--- config.mk ---
export PLATFORM = asap7
export DESIGN_NAME = instruction_fetch_stage
export DESIGN_NICKNAME = d
export VERILOG_FILES = /design/src/rtl/instruction_fetch_stage.sv
export SDC_FILE = /design/constraint.sdc
export NUM_CORES = 1
export LEC_CHECK = 0
export BUFFER_PORTS_ARGS = -buffer_cell BUFx2_ASAP7_75t_R
export CAP_MARGIN = 20
export CORE_MARGIN = 0.75
export CORE_UTILIZATION = 42
export CORNER = WC
export CTS_CLUSTER_DIAMETER = 50
export DETAILED_ROUTE_END_ITERATION = 16
export GPL_TIMING_DRIVEN = 0
export RECOVER_POWER = 25
export REMOVE_ABC_BUFFERS = 1
export SLEW_MARGIN = 15
export SYNTH_ARGS = -nofsm -noshare
export SYNTH_HDL_FRONTEND = slang
export SYNTH_SLANG_ARGS = --single-unit
--- constraint.sdc ---
# times in ps, capacitances in fF
create_clock -name CLK -period 1050 [get_ports CLK]
set_clock_uncertainty 5 [all_clocks]
set_input_delay 0 -clock CLK [delete_from_list [all_inputs] [get_ports CLK]]
set_output_delay 0 -clock CLK [all_outputs]
set_load 5 [all_outputs]
--- src/rtl/instruction_fetch_stage.sv ---
// RV32I fetch stage: owns the PC, talks to instruction memory over a valid/ready
// handshake, and drives the IF/ID pipeline register for decode.
module instruction_fetch_stage #(
    parameter int                     WORD_LENGTH        = 32,
    parameter int                     ADDRESS_PORT_WIDTH = 5,
    parameter int                     OPCODE_SIZE        = 7,
    parameter logic [WORD_LENGTH-1:0] RESET_PC           = 32'h0000_0000
) (
    input  logic                          CLK,
    input  logic                          Reset,
    input  logic                          EN,
    input  logic                          HazardDetected,
    input  logic                          BranchTaken,
    input  logic                          Jump,
    input  logic                          JumpReg,
    input  logic [WORD_LENGTH-1:0]        ImmediateOutputforPC,
    input  logic [WORD_LENGTH-1:0]        dataA,
    output logic                          imem_req,
    output logic [WORD_LENGTH-1:0]        imem_addr,
    input  logic                          imem_valid,
    input  logic [WORD_LENGTH-1:0]        imem_rdata,
    output logic [WORD_LENGTH-1:0]        previousPC,
    output logic [WORD_LENGTH-1:0]        ReadInstruction,
    output logic [OPCODE_SIZE-1:0]        prevOpcode,
    output logic [ADDRESS_PORT_WIDTH-1:0] prevReadReg1,
    output logic [ADDRESS_PORT_WIDTH-1:0] prevReadReg2,
    output logic                          IF_ID_Valid
);

    localparam logic [WORD_LENGTH-1:0] NOP_INSTR = WORD_LENGTH'(32'h0000_0013);
    localparam logic [WORD_LENGTH-1:0] PC_STEP   = WORD_LENGTH'(4);

    typedef enum logic [1:0] {
        S_REQ  = 2'd0,
        S_KILL = 2'd1,
        S_HOLD = 2'd2
    } fetch_state_t;

    fetch_state_t           state;
    logic [WORD_LENGTH-1:0] pc;
    logic [WORD_LENGTH-1:0] pend_pc;
    logic [WORD_LENGTH-1:0] hold_buf;

    logic                   stall;
    logic                   redirect;
    logic                   transfer;
    logic [WORD_LENGTH-1:0] target_base;
    logic [WORD_LENGTH-1:0] target_sum;
    logic [WORD_LENGTH-1:0] target;

    logic                   ifid_load;
    logic [WORD_LENGTH-1:0] ifid_pc;
    logic [WORD_LENGTH-1:0] ifid_word;
    logic                   ifid_valid;

    // Redirects are suppressed while stalled because ID operands are not yet valid.
    assign stall     = HazardDetected || !EN;
    assign redirect  = (BranchTaken || Jump || JumpReg) && !stall;
    assign imem_req  = (state != S_HOLD);
    assign imem_addr = pc;
    assign transfer  = imem_req && imem_valid;

    // Clearing [1:0] covers both the JALR bit-0 clear and the forced word alignment.
    assign target_base = JumpReg ? dataA : previousPC;
    assign target_sum  = target_base + ImmediateOutputforPC;
    assign target      = {target_sum[WORD_LENGTH-1:2], 2'b00};

    always_comb begin
        ifid_load  = 1'b0;
        ifid_pc    = previousPC;
        ifid_word  = NOP_INSTR;
        ifid_valid = 1'b0;
        unique case (state)
            S_REQ: begin
                if (redirect) begin
                    ifid_load = 1'b1;
                end else if (!stall) begin
                    ifid_load = 1'b1;
                    if (transfer) begin
                        ifid_pc    = pc;
                        ifid_word  = imem_rdata;
                        ifid_valid = 1'b1;
                    end
                end
            end
            S_HOLD: begin
                if (redirect) begin
                    ifid_load = 1'b1;
                end else if (!stall) begin
                    ifid_load  = 1'b1;
                    ifid_pc    = pc;
                    ifid_word  = hold_buf;
                    ifid_valid = 1'b1;
                end
            end
            default: begin
                ifid_load = 1'b0;
            end
        endcase
    end

    // S_KILL keeps requesting the abandoned address so the single outstanding
    // response is consumed and dropped before the new PC is issued.
    always_ff @(posedge CLK) begin
        if (Reset) begin
            state           <= S_REQ;
            pc              <= RESET_PC;
            pend_pc         <= RESET_PC;
            hold_buf        <= '0;
            previousPC      <= '0;
            ReadInstruction <= NOP_INSTR;
            prevOpcode      <= NOP_INSTR[OPCODE_SIZE-1:0];
            prevReadReg1    <= '0;
            prevReadReg2    <= '0;
            IF_ID_Valid     <= 1'b0;
        end else begin
            unique case (state)
                S_REQ: begin
                    if (transfer) begin
                        if (redirect) begin
                            pc <= target;
                        end else if (stall) begin
                            hold_buf <= imem_rdata;
                            state    <= S_HOLD;
                        end else begin
                            pc <= pc + PC_STEP;
                        end
                    end else if (redirect) begin
                        pend_pc <= target;
                        state   <= S_KILL;
                    end
                end
                S_KILL: begin
                    if (transfer) begin
                        pc    <= redirect ? target : pend_pc;
                        state <= S_REQ;
                    end else if (redirect) begin
                        pend_pc <= target;
                    end
                end
                S_HOLD: begin
                    if (redirect) begin
                        hold_buf <= '0;
                        pc       <= target;
                        state    <= S_REQ;
                    end else if (!stall) begin
                        pc    <= pc + PC_STEP;
                        state <= S_REQ;
                    end
                end
                default: begin
                    state <= S_REQ;
                end
            endcase

            if (ifid_load) begin
                previousPC      <= ifid_pc;
                ReadInstruction <= ifid_word;
                prevOpcode      <= ifid_word[OPCODE_SIZE-1:0];
                prevReadReg1    <= ifid_word[15 +: ADDRESS_PORT_WIDTH];
                prevReadReg2    <= ifid_word[20 +: ADDRESS_PORT_WIDTH];
                IF_ID_Valid     <= ifid_valid;
            end
        end
    end

endmodule
==> results of run 1 <==
==> logic make-up after synthesis <==
family | Yosys count | synth area share [%]
buf+inv | 339 | 12.3
simple gates | 463 | 25.2
xor+xnor | 53 | 5.11
flops | 163 | 28.6
compound gates | 391 | 26.8
fa+ha+maj | 25 | 1.97
==> per-layer routing <==
metal | wire length (microns) | GRT usage [%] | up-vias | share of wire, %
M6 | 0 | 0 | 0 | 0
M2 | 1810 | 28.0 | 7501 | 41
M5 | 123 | 2.61 | 0 | 2.8
M1 | - | - | 5482 | -
M3 | 2050 | 22.5 | 846 | 47
M4 | 417 | 3.05 | 145 | 9.5
M7 | 0 | 0 | - | 0
==> through the flow <==
stage               hold WS, ps  utilization, %  instances
floorplan                 -13.7               -       1246
global placement           50.4            44.0       1610
detailed placement         51.2            46.3       1671
CTS                       0.277            51.6       1896
global route              0.569            51.6       1898
finish                     7.19            51.6       1898
==> worst reg2reg max path, stage by stage, from the launching register on <==
cell	delay, ps
DFFHQNx1	111
OR4x2	94
OR5x1	121
OR5x2	115
OR4x1	74
OR2x2	45
OR3x1	65
OR3x1	66
AO21x1	39
AO221x1	50
NOR2x1	17
==> cells in the mapped netlist, types with 31 or more instances <==
master	n
AND2x2	85
NOR2x1	93
OR3x1	81
OR2x2	37
XNOR2x2	34
BUFx2	184
INVx1	151
OAI21x1	31
AO221x1	37
AO21x1	91
NAND2x1	48
OA21x2	85
DFFHQNx1	163
OA211x2	96
AND3x1	67
==> power breakdown <==
group          leakage [nW]  internal [mW]  switching [mW]
combinational          2280         0.0598          0.0585
sequential              429          0.155         0.00502
clock                   115         0.0796          0.0629
==> how the worst min path moves through the flow <==
stage / start / end
after floorplan: Reset / pend_pc[26]
after global placement: EN / state[1]
after detailed placement: EN / state[1]
after CTS: ImmediateOutputforPC[26] / imem_addr[26]
after global routing: ImmediateOutputforPC[26] / imem_addr[26]
final: ImmediateOutputforPC[22] / pend_pc[22]
==> flip-flops by register name, indices dropped and copies added (netlist names) <==
name,cells
pend_pc,32
state,2
imem_addr,32
previousPC,32
IF_ID_Valid,1
ReadInstruction,32
hold_buf,32
==> final cells by class <==
type / instances / area share [%]
flip-flops and latches: 163 / 23.5
multi-input cells: 932 / 48.6
clock buffers: 23 / 2.37
clock inverters: 9 / 0.872
repair buffers: 474 / 19.3
well taps: 146 / 2.10
inverters: 151 / 3.29
==> run metrics, run 1 <==
status complete, no violations; drt initial violations approximately 360; maximum vdd drop 1030 uV; Tcrit/Tclk final a little under 80%; cts repair resizes 0; crit path cell chain OR4x2 -> OR5x1 -> OR5x2 -> OR4x1 -> OR2x2 -> OR3x1 -> OR3x1 -> AO21x1 -> AO221x1 -> NOR2x1; Most used DFF post-synth DFFHQNx1; io pins roughly 220; final setup fails 0; CP endpoint kind flip-flop; DIE AREA 458 sq um; WP buf/inv 0; sequential area share after synthesis between 20% and 30%; CTS tree built; Final Hold Viols 0; r2r setup slk between 200 and 250 ps; pin count of the biggest net entering global routing 42; total negative slack 0 ps; Worst EP arrival about 930 ps; clock slew at reported path FFs between 20 and 30 ps; slowest CP cell OR5x1; # Max-Cap Violations 0; Synth-to-Final Area Change 21.7%; CP top delay family simple AND/OR/NAND/NOR gates; setup slack after layout around 220 ps; R2R depth 10; cell taking the most area after synthesis DFFHQNx1; Synth Area per Inst 0.116 sq um; Port Buffers around 220; clock sink count approximately 160; Synth area leaders DFFHQNx1 (29%), BUFx2 (8.1%), OA211x2 (6.7%), OA21x2 (5.2%), NOR2x1 (4.9%); Yosys reg bits between 150 and 200; Hold Crit Depth 7; Power Density around 2100 nW/um^2; commonest non-fill, non-tap cell in the layout BUFx2; worst r2r src imem_addr[2]; Final Instance Area 202 sq um; diodes inserted 0; hold_buf cts ~190; GP Congestion slightly below 0.6; clock root buffer BUFx4; wire per inst about 2.3 microns; crit path capture imem_addr[31]; NumNets Final approximately 1800; global-route total usage across every layer roughly 12%; Critical Path Start Type flip-flop; H-tree depth 4; first-pass GRT wire length ~6.7 mm; Critical Path Max Stage Delay 120 ps; Worst-Skew Late Latency between 100 and 150 ps; Max Slew Vio Count 0; kind of critical path flip-flop to flip-flop; Power Total ~0.42 mW; Slew @ Worst Pin ~240 ps; drt drc 0; number of global-route vias before repair approximately 13000; area of the multi-input gates approximately 98 sq um; Post-Synthesis Cells around 1400; most frequent cells in the layout BUFx2 (414), DFFHQNx1 (163), INVx1 (150); # Post-CTS Setup Buffers 0; row count 73; setup repair after global routing missed its margin false; deepest clock path buffer count 2; Post-DP Area ~180 sq um; overall routed net length 4.40 mm; Num CTS Buffers 17; Initial Util approximately 42%; yosys warns 1; Vias/cell ~7.4; DRT Pass-1 Iters 4; GRT overflow 0; layout cell share with drive strength beyond 1 51.7%; Cell Area, Synth between 150 and 200 sq um; Critical Path Source imem_addr[2]; FF-to-FF End imem_addr[31]; critical path depth 10; DP Worst Slack around 230 ps; chip width 21.4 microns; Slew HR between 20% and 30%; Fill cells 2119; fin crit period roughly 830 ps; Register Area 47.5 sq um; dpl hpwl ~3.3 mm; fmax between 1000 and 1500 MHz; vias around 14000; area of the core 392 sq um; worst hold path type input port to flip-flop; Pleak 2820 nW; post-synth cell types 40; Max Fanout on Critical Path 8; CP dominant cell by count OR3x1; async set-reset flop share out of synthesis 0%; WP data required between 1000 and 1500 ps; Yosys top cell area share roughly 29%; chip height approximately 21 microns; DRT antenna net count 0
Power figures use the tool's default switching activity.
==> run 2, diff against run 1 <==
- clock period: 1050 -> 770 ps (I/O delays scaled with it)
==> run 2 against run 1 <==
  * Clock-buffer cell count unchanged
  * Combinational power increased by 36%
  * Total power increased by 36%
  * Via count barely moved
  * Critical path type unchanged
  * Largest cell class unchanged
  * Largest power group unchanged
  * Highest routed layer unchanged
==> run metrics, run 2 (synthesis results as in run 1) <==
status complete, no violations; GR M3 Demand/Resource 22.5% (+0.072 points); FF-to-FF End imem_addr[31]; Worst EP arrival 860 ps (-67 ps); fmax 1320 MHz (+8.8%); global-route total usage across every layer 11.5% (+0.032 points); Power Density 2840 nW/um^2 (+36%); drt drc 0 (unchanged); GP Congestion 0.578 (unchanged); R2R depth 10 (unchanged); Max Fanout on Critical Path 5 (-3); final setup fails 0 (unchanged); H-tree depth 4 (unchanged); commonest non-fill, non-tap cell in the layout BUFx2; row count 73 (unchanged); DIE AREA 458 sq um (unchanged); Port Buffers 218 (unchanged); GRT overflow 0 (unchanged); M4 usage 3.05% (unchanged); Pleak 2830 nW (+0.20%); Final Hold Viols 0 (unchanged); io pins 219 (unchanged); deepest clock path buffer count 2 (unchanged); Num CTS Buffers 17 (unchanged); routed wl M4 410 microns (-1.7%); dpl hpwl 3.28 mm (unchanged); r2r setup slk 11 ps (-213 ps); M3 wire length 2.06 mm (+0.29%); Hold Crit Depth 5 (-2); drt initial violations 344 (-3.4%); layout cell share with drive strength beyond 1 51.9% (+0.17 points); dpl cells 1671 (unchanged); Hold Crit Endpoint pend_pc[29]; chip width 21.4 microns (unchanged); clock slew at reported path FFs 25 ps (about the same); Slew HR 24.9% (-0.59 points); M2 Wirelength 1.80 mm (-0.11%); worst hold path type input port to flip-flop; diodes inserted 0 (unchanged); kind of critical path flip-flop to flip-flop; # Max-Cap Violations 0 (unchanged); overall routed net length 4.40 mm (about the same); clock root buffer BUFx4; Vias/cell 7.35 (-0.15%); maximum vdd drop 1220 uV (+18%); CP endpoint kind flip-flop; Max Slew Vio Count 0 (unchanged); worst r2r src imem_addr[4]; first-pass GRT wire length 6.74 mm (+0.25%); WP data required 871 ps (-280 ps); min-delay src ImmediateOutputforPC[29]; Initial Util 42.4% (unchanged); area of the core 392 sq um (unchanged); Worst-Skew Late Latency 131 ps (about the same); Critical Path Start Type flip-flop; M2 usage 28.1% (+0.079 points); number of global-route vias before repair 12872 (+0.18%); vias 13983 (+0.064%); setup repair after global routing missed its margin false; fin crit period 759 ps (-66.9 ps); Slew @ Worst Pin 240 ps (+1.90 ps); DRT antenna net count 0 (unchanged); Tcrit/Tclk final 98.5% (+20 points); wire per inst 2.31 microns (-0.23%); NumNets Final 1847 (+0.22%); Top Usage Layer GRT M2; total negative slack 0 ps (unchanged); pin count of the biggest net entering global routing 42 (unchanged); most frequent cells in the layout BUFx2 (418), DFFHQNx1 (163), INVx1 (150); Synth-to-Final Area Change 21.9%; clock sink count 163 (unchanged); chip height 21.4 microns (unchanged); filler-free cell count of the finished design 1902 (+0.21%); DRT Pass-1 Iters 4 (unchanged); CTS tree built
==> run 2: changes by cell type in the layout (fill, tap and decap cells not counted) <==
cell	change
BUFx2	+4
OR5x1	-1
OR5x2	+1
==> run 2: cell type report <==
| class | instances | area [sq um] |
|---|---|---|
| fill | 2120 | 189 |
| multi-input combinational | 932 | 98.2 |
| sequential | 163 | 47.5 |
| timing repair buffer | 478 | 39.3 |
| inverter | 151 | 6.65 |
| clock buffer | 23 | 4.80 |
| tap | 146 | 4.26 |
| clock inverter | 9 | 1.76 |
==> run 2: metal layers <==
metal	vias up	share of wire, %
M6	0	0
M4	153	9.3
M2	7482	41
M5	0	2.8
M3	858	47
M1	5490	-
M7	-	0
==> run 2: what timing repair did <==
action | CTS | global route
endpoints found under the hold margin | 106 | 2
setup buffers | 3 | 1
pin swaps | 1 | 0
resized for setup | 1 | 0
hold buffers | 193 | 2
setup endpoints to repair | 2 | 1
==> run 2: worst max-delay path by stage <==
stage / from / end / slack (ps)
4_1_cts: imem_addr[5] / imem_addr[31] / 14
3_5_place_dp: imem_addr[2] / imem_addr[31] / -46
5_1_grt: imem_addr[4] / imem_addr[31] / 0.2
2_1_floorplan: state[1] / previousPC[0] / -20
6_report: imem_addr[4] / imem_addr[31] / 11
3_3_place_gp: JumpReg / previousPC[26] / -498
==> run 2: power by group <==
group	leakage, nW	internal, mW	switching [mW]
registers	429	0.211	0.00658
logic	2290	0.0818	0.0800
clock network	115	0.109	0.0855
total	2830	0.401	0.172
==> run 2: metrics by stage <==
step	cell area, sq um	utilization, %	total power [mW]	setup WS, ps	hold WS (ps)
2_1_floorplan	152	-	0.334	-19.9	-13.7
3_3_place_gp	173	44.0	0.368	-498	50.4
3_5_place_dp	181	46.3	0.374	-46.1	51.2
4_1_cts	202	51.7	0.578	13.9	0.277
5_1_grt	203	51.7	0.593	0.227	0.569
6_report	203	51.7	0.576	11.4	7.76
==> run 2: worst max-delay path, cell delays in order (launching register included) <==
cell and delay [ps]:
DFFHQNx1 90, OR4x2 89, OR5x2 88, OR5x2 105
OR4x1 73, OR2x2 45, OR3x1 65, OR3x1 66
AO21x1 39, AO221x1 50, NOR2x1 17
==> run 3, diff against run 2 <==
- CORE_ASPECT_RATIO: unset -> 1.5
- CORE_UTILIZATION: 42 -> 35
==> run 3 against run 2 <==
  * Fmax up 0.45%
  * Sequential power about the same
  * Worst hold slack worse by 0.51 ps
  * Via count down 2.1%
  * Total power up 7.2%
  * Final area down 1.5%
  * First-iteration DRC count down 14%
  * Sequential cell count unchanged
  * Setup slack better by 3.4 ps
  * Register-to-register slack better by 3 ps
  * Die area up 19%
  * Critical path type unchanged
  * Largest power group is now the clock network
==> run metrics, run 3 (synthesis results as in run 1) <==
Critical Path Start Type flip-flop; worst r2r src imem_addr[5]; DIE AREA 544 sq um (+19%); CTS tree built; worst hold path type input port to flip-flop; pin count of the biggest net entering global routing 46 (+9.5%); clock sink count 163 (unchanged); Max Fanout on Critical Path 5 (unchanged); clock slew at reported path FFs 20 ps (-6 ps); H-tree depth 4 (unchanged); DRT antenna net count 0 (unchanged); Register Area 47.5 sq um (unchanged); diodes inserted 0 (unchanged); Worst-Skew Late Latency 116 ps (-14 ps); Num CTS Buffers 17 (unchanged); Power Density 3100 nW/um^2 (+8.9%); Slew HR 17.7% (-7.2 points); Hold Crit Depth 5 (unchanged); DRT Pass-1 Iters 4 (unchanged); Vias/cell 7.32 (-0.45%); number of global-route vias before repair 12840 (-0.25%); global-route total usage across every layer 9.92% (-1.6 points); r2r setup slk 15 ps (+3 ps); Post-DP Area 182 sq um (+0.45%); drt initial violations 296 (-14%); Pleak 2760 nW (-2.5%); status complete, no violations; layout cell share with drive strength beyond 1 49.5% (-2.4 points); vias 13686 (-2.1%); wire per inst 2.41 microns (+4.4%); clock root buffer BUFx8; Fill cells 2444 (+15%); FF-to-FF End imem_addr[31]; Max Slew Vio Count 0 (unchanged); Port Buffers 218 (unchanged); R2R depth 11 (+1); min-delay src ImmediateOutputforPC[30]; Final Hold Viols 0 (unchanged); CP endpoint kind flip-flop; setup repair after global routing missed its margin false; most frequent cells in the layout BUFx2 (338), DFFHQNx1 (163), INVx1 (150); area of the multi-input gates 98.2 sq um (unchanged); fmax 1320 MHz (+0.45%); kind of critical path flip-flop to flip-flop; first-pass GRT wire length 6.75 mm (+0.16%); Initial Util 35.4% (-7.1 points); commonest non-fill, non-tap cell in the layout BUFx2; Hold Crit Endpoint pend_pc[30]; final setup fails 0 (unchanged); maximum vdd drop 1780 uV (+47%); deepest clock path buffer count 2 (unchanged); drt drc 0 (unchanged); Final Instance Area 199 sq um (-1.5%); area of the core 470 sq um (+20%); Tcrit/Tclk final 98.1% (-0.44 points); GP Congestion 0.563 (-2.6%); GRT overflow 0 (unchanged); io pins 219 (unchanged); chip height 28.2 microns (+32%); Slew @ Worst Pin 263 ps (+23.1 ps); fin util 42.4% (-9.3 points); NumNets Final 1765 (-4.4%); chip width 19.3 microns (-9.8%); Worst EP arrival 855 ps (-5 ps); dpl hpwl 3.45 mm (+5.3%); Synth-to-Final Area Change 20.0%; row count 98 (+34%); fin crit period 755 ps (-3.40 ps); WP data required 869 ps (-2 ps); # Max-Cap Violations 0 (unchanged); overall routed net length 4.51 mm (+2.6%)
==> run 3: changes by cell type in the layout (fill, tap and decap cells not counted), moves of 3 or more <==
cell,previous run,this run
INVx6,0,3
BUFx4f,26,31
BUFx2,418,338
BUFx16f,3,20
BUFx10,21,3
BUFx6f,25,18
==> run 3: report_power, final <==
part / total, mW / switching (mW) / internal [mW]
Combinational: 0.159 / 0.0791 / 0.0773
Clock: 0.241 / 0.0947 / 0.146
Sequential: 0.219 / 0.00658 / 0.212
Total: 0.618 / 0.180 / 0.435
==> run 3: metal layers <==
metal	share of wire (%)	wire [microns]	track usage, %	vias up
M1	-	-	-	5326
M2	37	1680	21.0	7494
M3	50	2270	21.0	750
M4	9.1	411	3.24	116
M5	3.3	147	2.87	0
M6	0	0	0	0
M7	0	0	0	-
==> run 3: how the worst max path moves through the flow <==
stage | startpoint | endpoint | slack, ps | depth (start not counted)
5_1_grt | imem_addr[5] | imem_addr[31] | 2 | 11
3_5_place_dp | imem_addr[2] | imem_addr[31] | -46 | 10
2_1_floorplan | state[1] | previousPC[0] | -20 | 4
4_1_cts | imem_addr[5] | imem_addr[30] | 9 | 10
6_report | imem_addr[5] | imem_addr[31] | 15 | 11
3_3_place_gp | JumpReg | previousPC[13] | -511 | 6
==> run 3: cell type report <==
| class | instances | area share (%) |
|---|---|---|
| clock inverters | 9 | 0.797 |
| well taps | 196 | 2.87 |
| repair buffers | 396 | 16.7 |
| inverters | 151 | 3.33 |
| flip-flops and latches | 163 | 23.8 |
| multi-input cells | 932 | 49.3 |
| clock buffers | 23 | 3.24 |
==> run 3: critical path: stages, from the launching register on <==
cell,delay (ps)
DFFHQNx1,89
OR4x2,85
OR5x2,87
OR5x2,104
OR4x1,73
OR2x2,47
OR3x1,65
OR3x1,65
BUFx3,37
OAI22x1,19
AO221x1,50
NOR2x1,17
==> run 3: timing repair <==
item	in CTS	in global routing
hold buffers	113	0
endpoints found under the setup margin	2	2
resized for setup	1	0
pin swaps	1	3
setup buffers	3	5
endpoints found under the hold margin	84	0
==> run 3: metrics by stage <==
stage / cells / total power, mW / hold slack, ps / worst slack [ps] / setup TNS, ps
after floorplan: 1246 / 0.334 / -13.7 / -19.9 / -616
after global placement: 1660 / 0.369 / 50.6 / -511 / -41874
after detailed placement: 1715 / 0.374 / 51.6 / -45.9 / -86.9
after CTS: 1863 / 0.621 / 0.848 / 9.14 / 0
after global routing: 1870 / 0.635 / 4.18 / 2.43 / 0
final: 1870 / 0.618 / 7.25 / 14.8 / 0
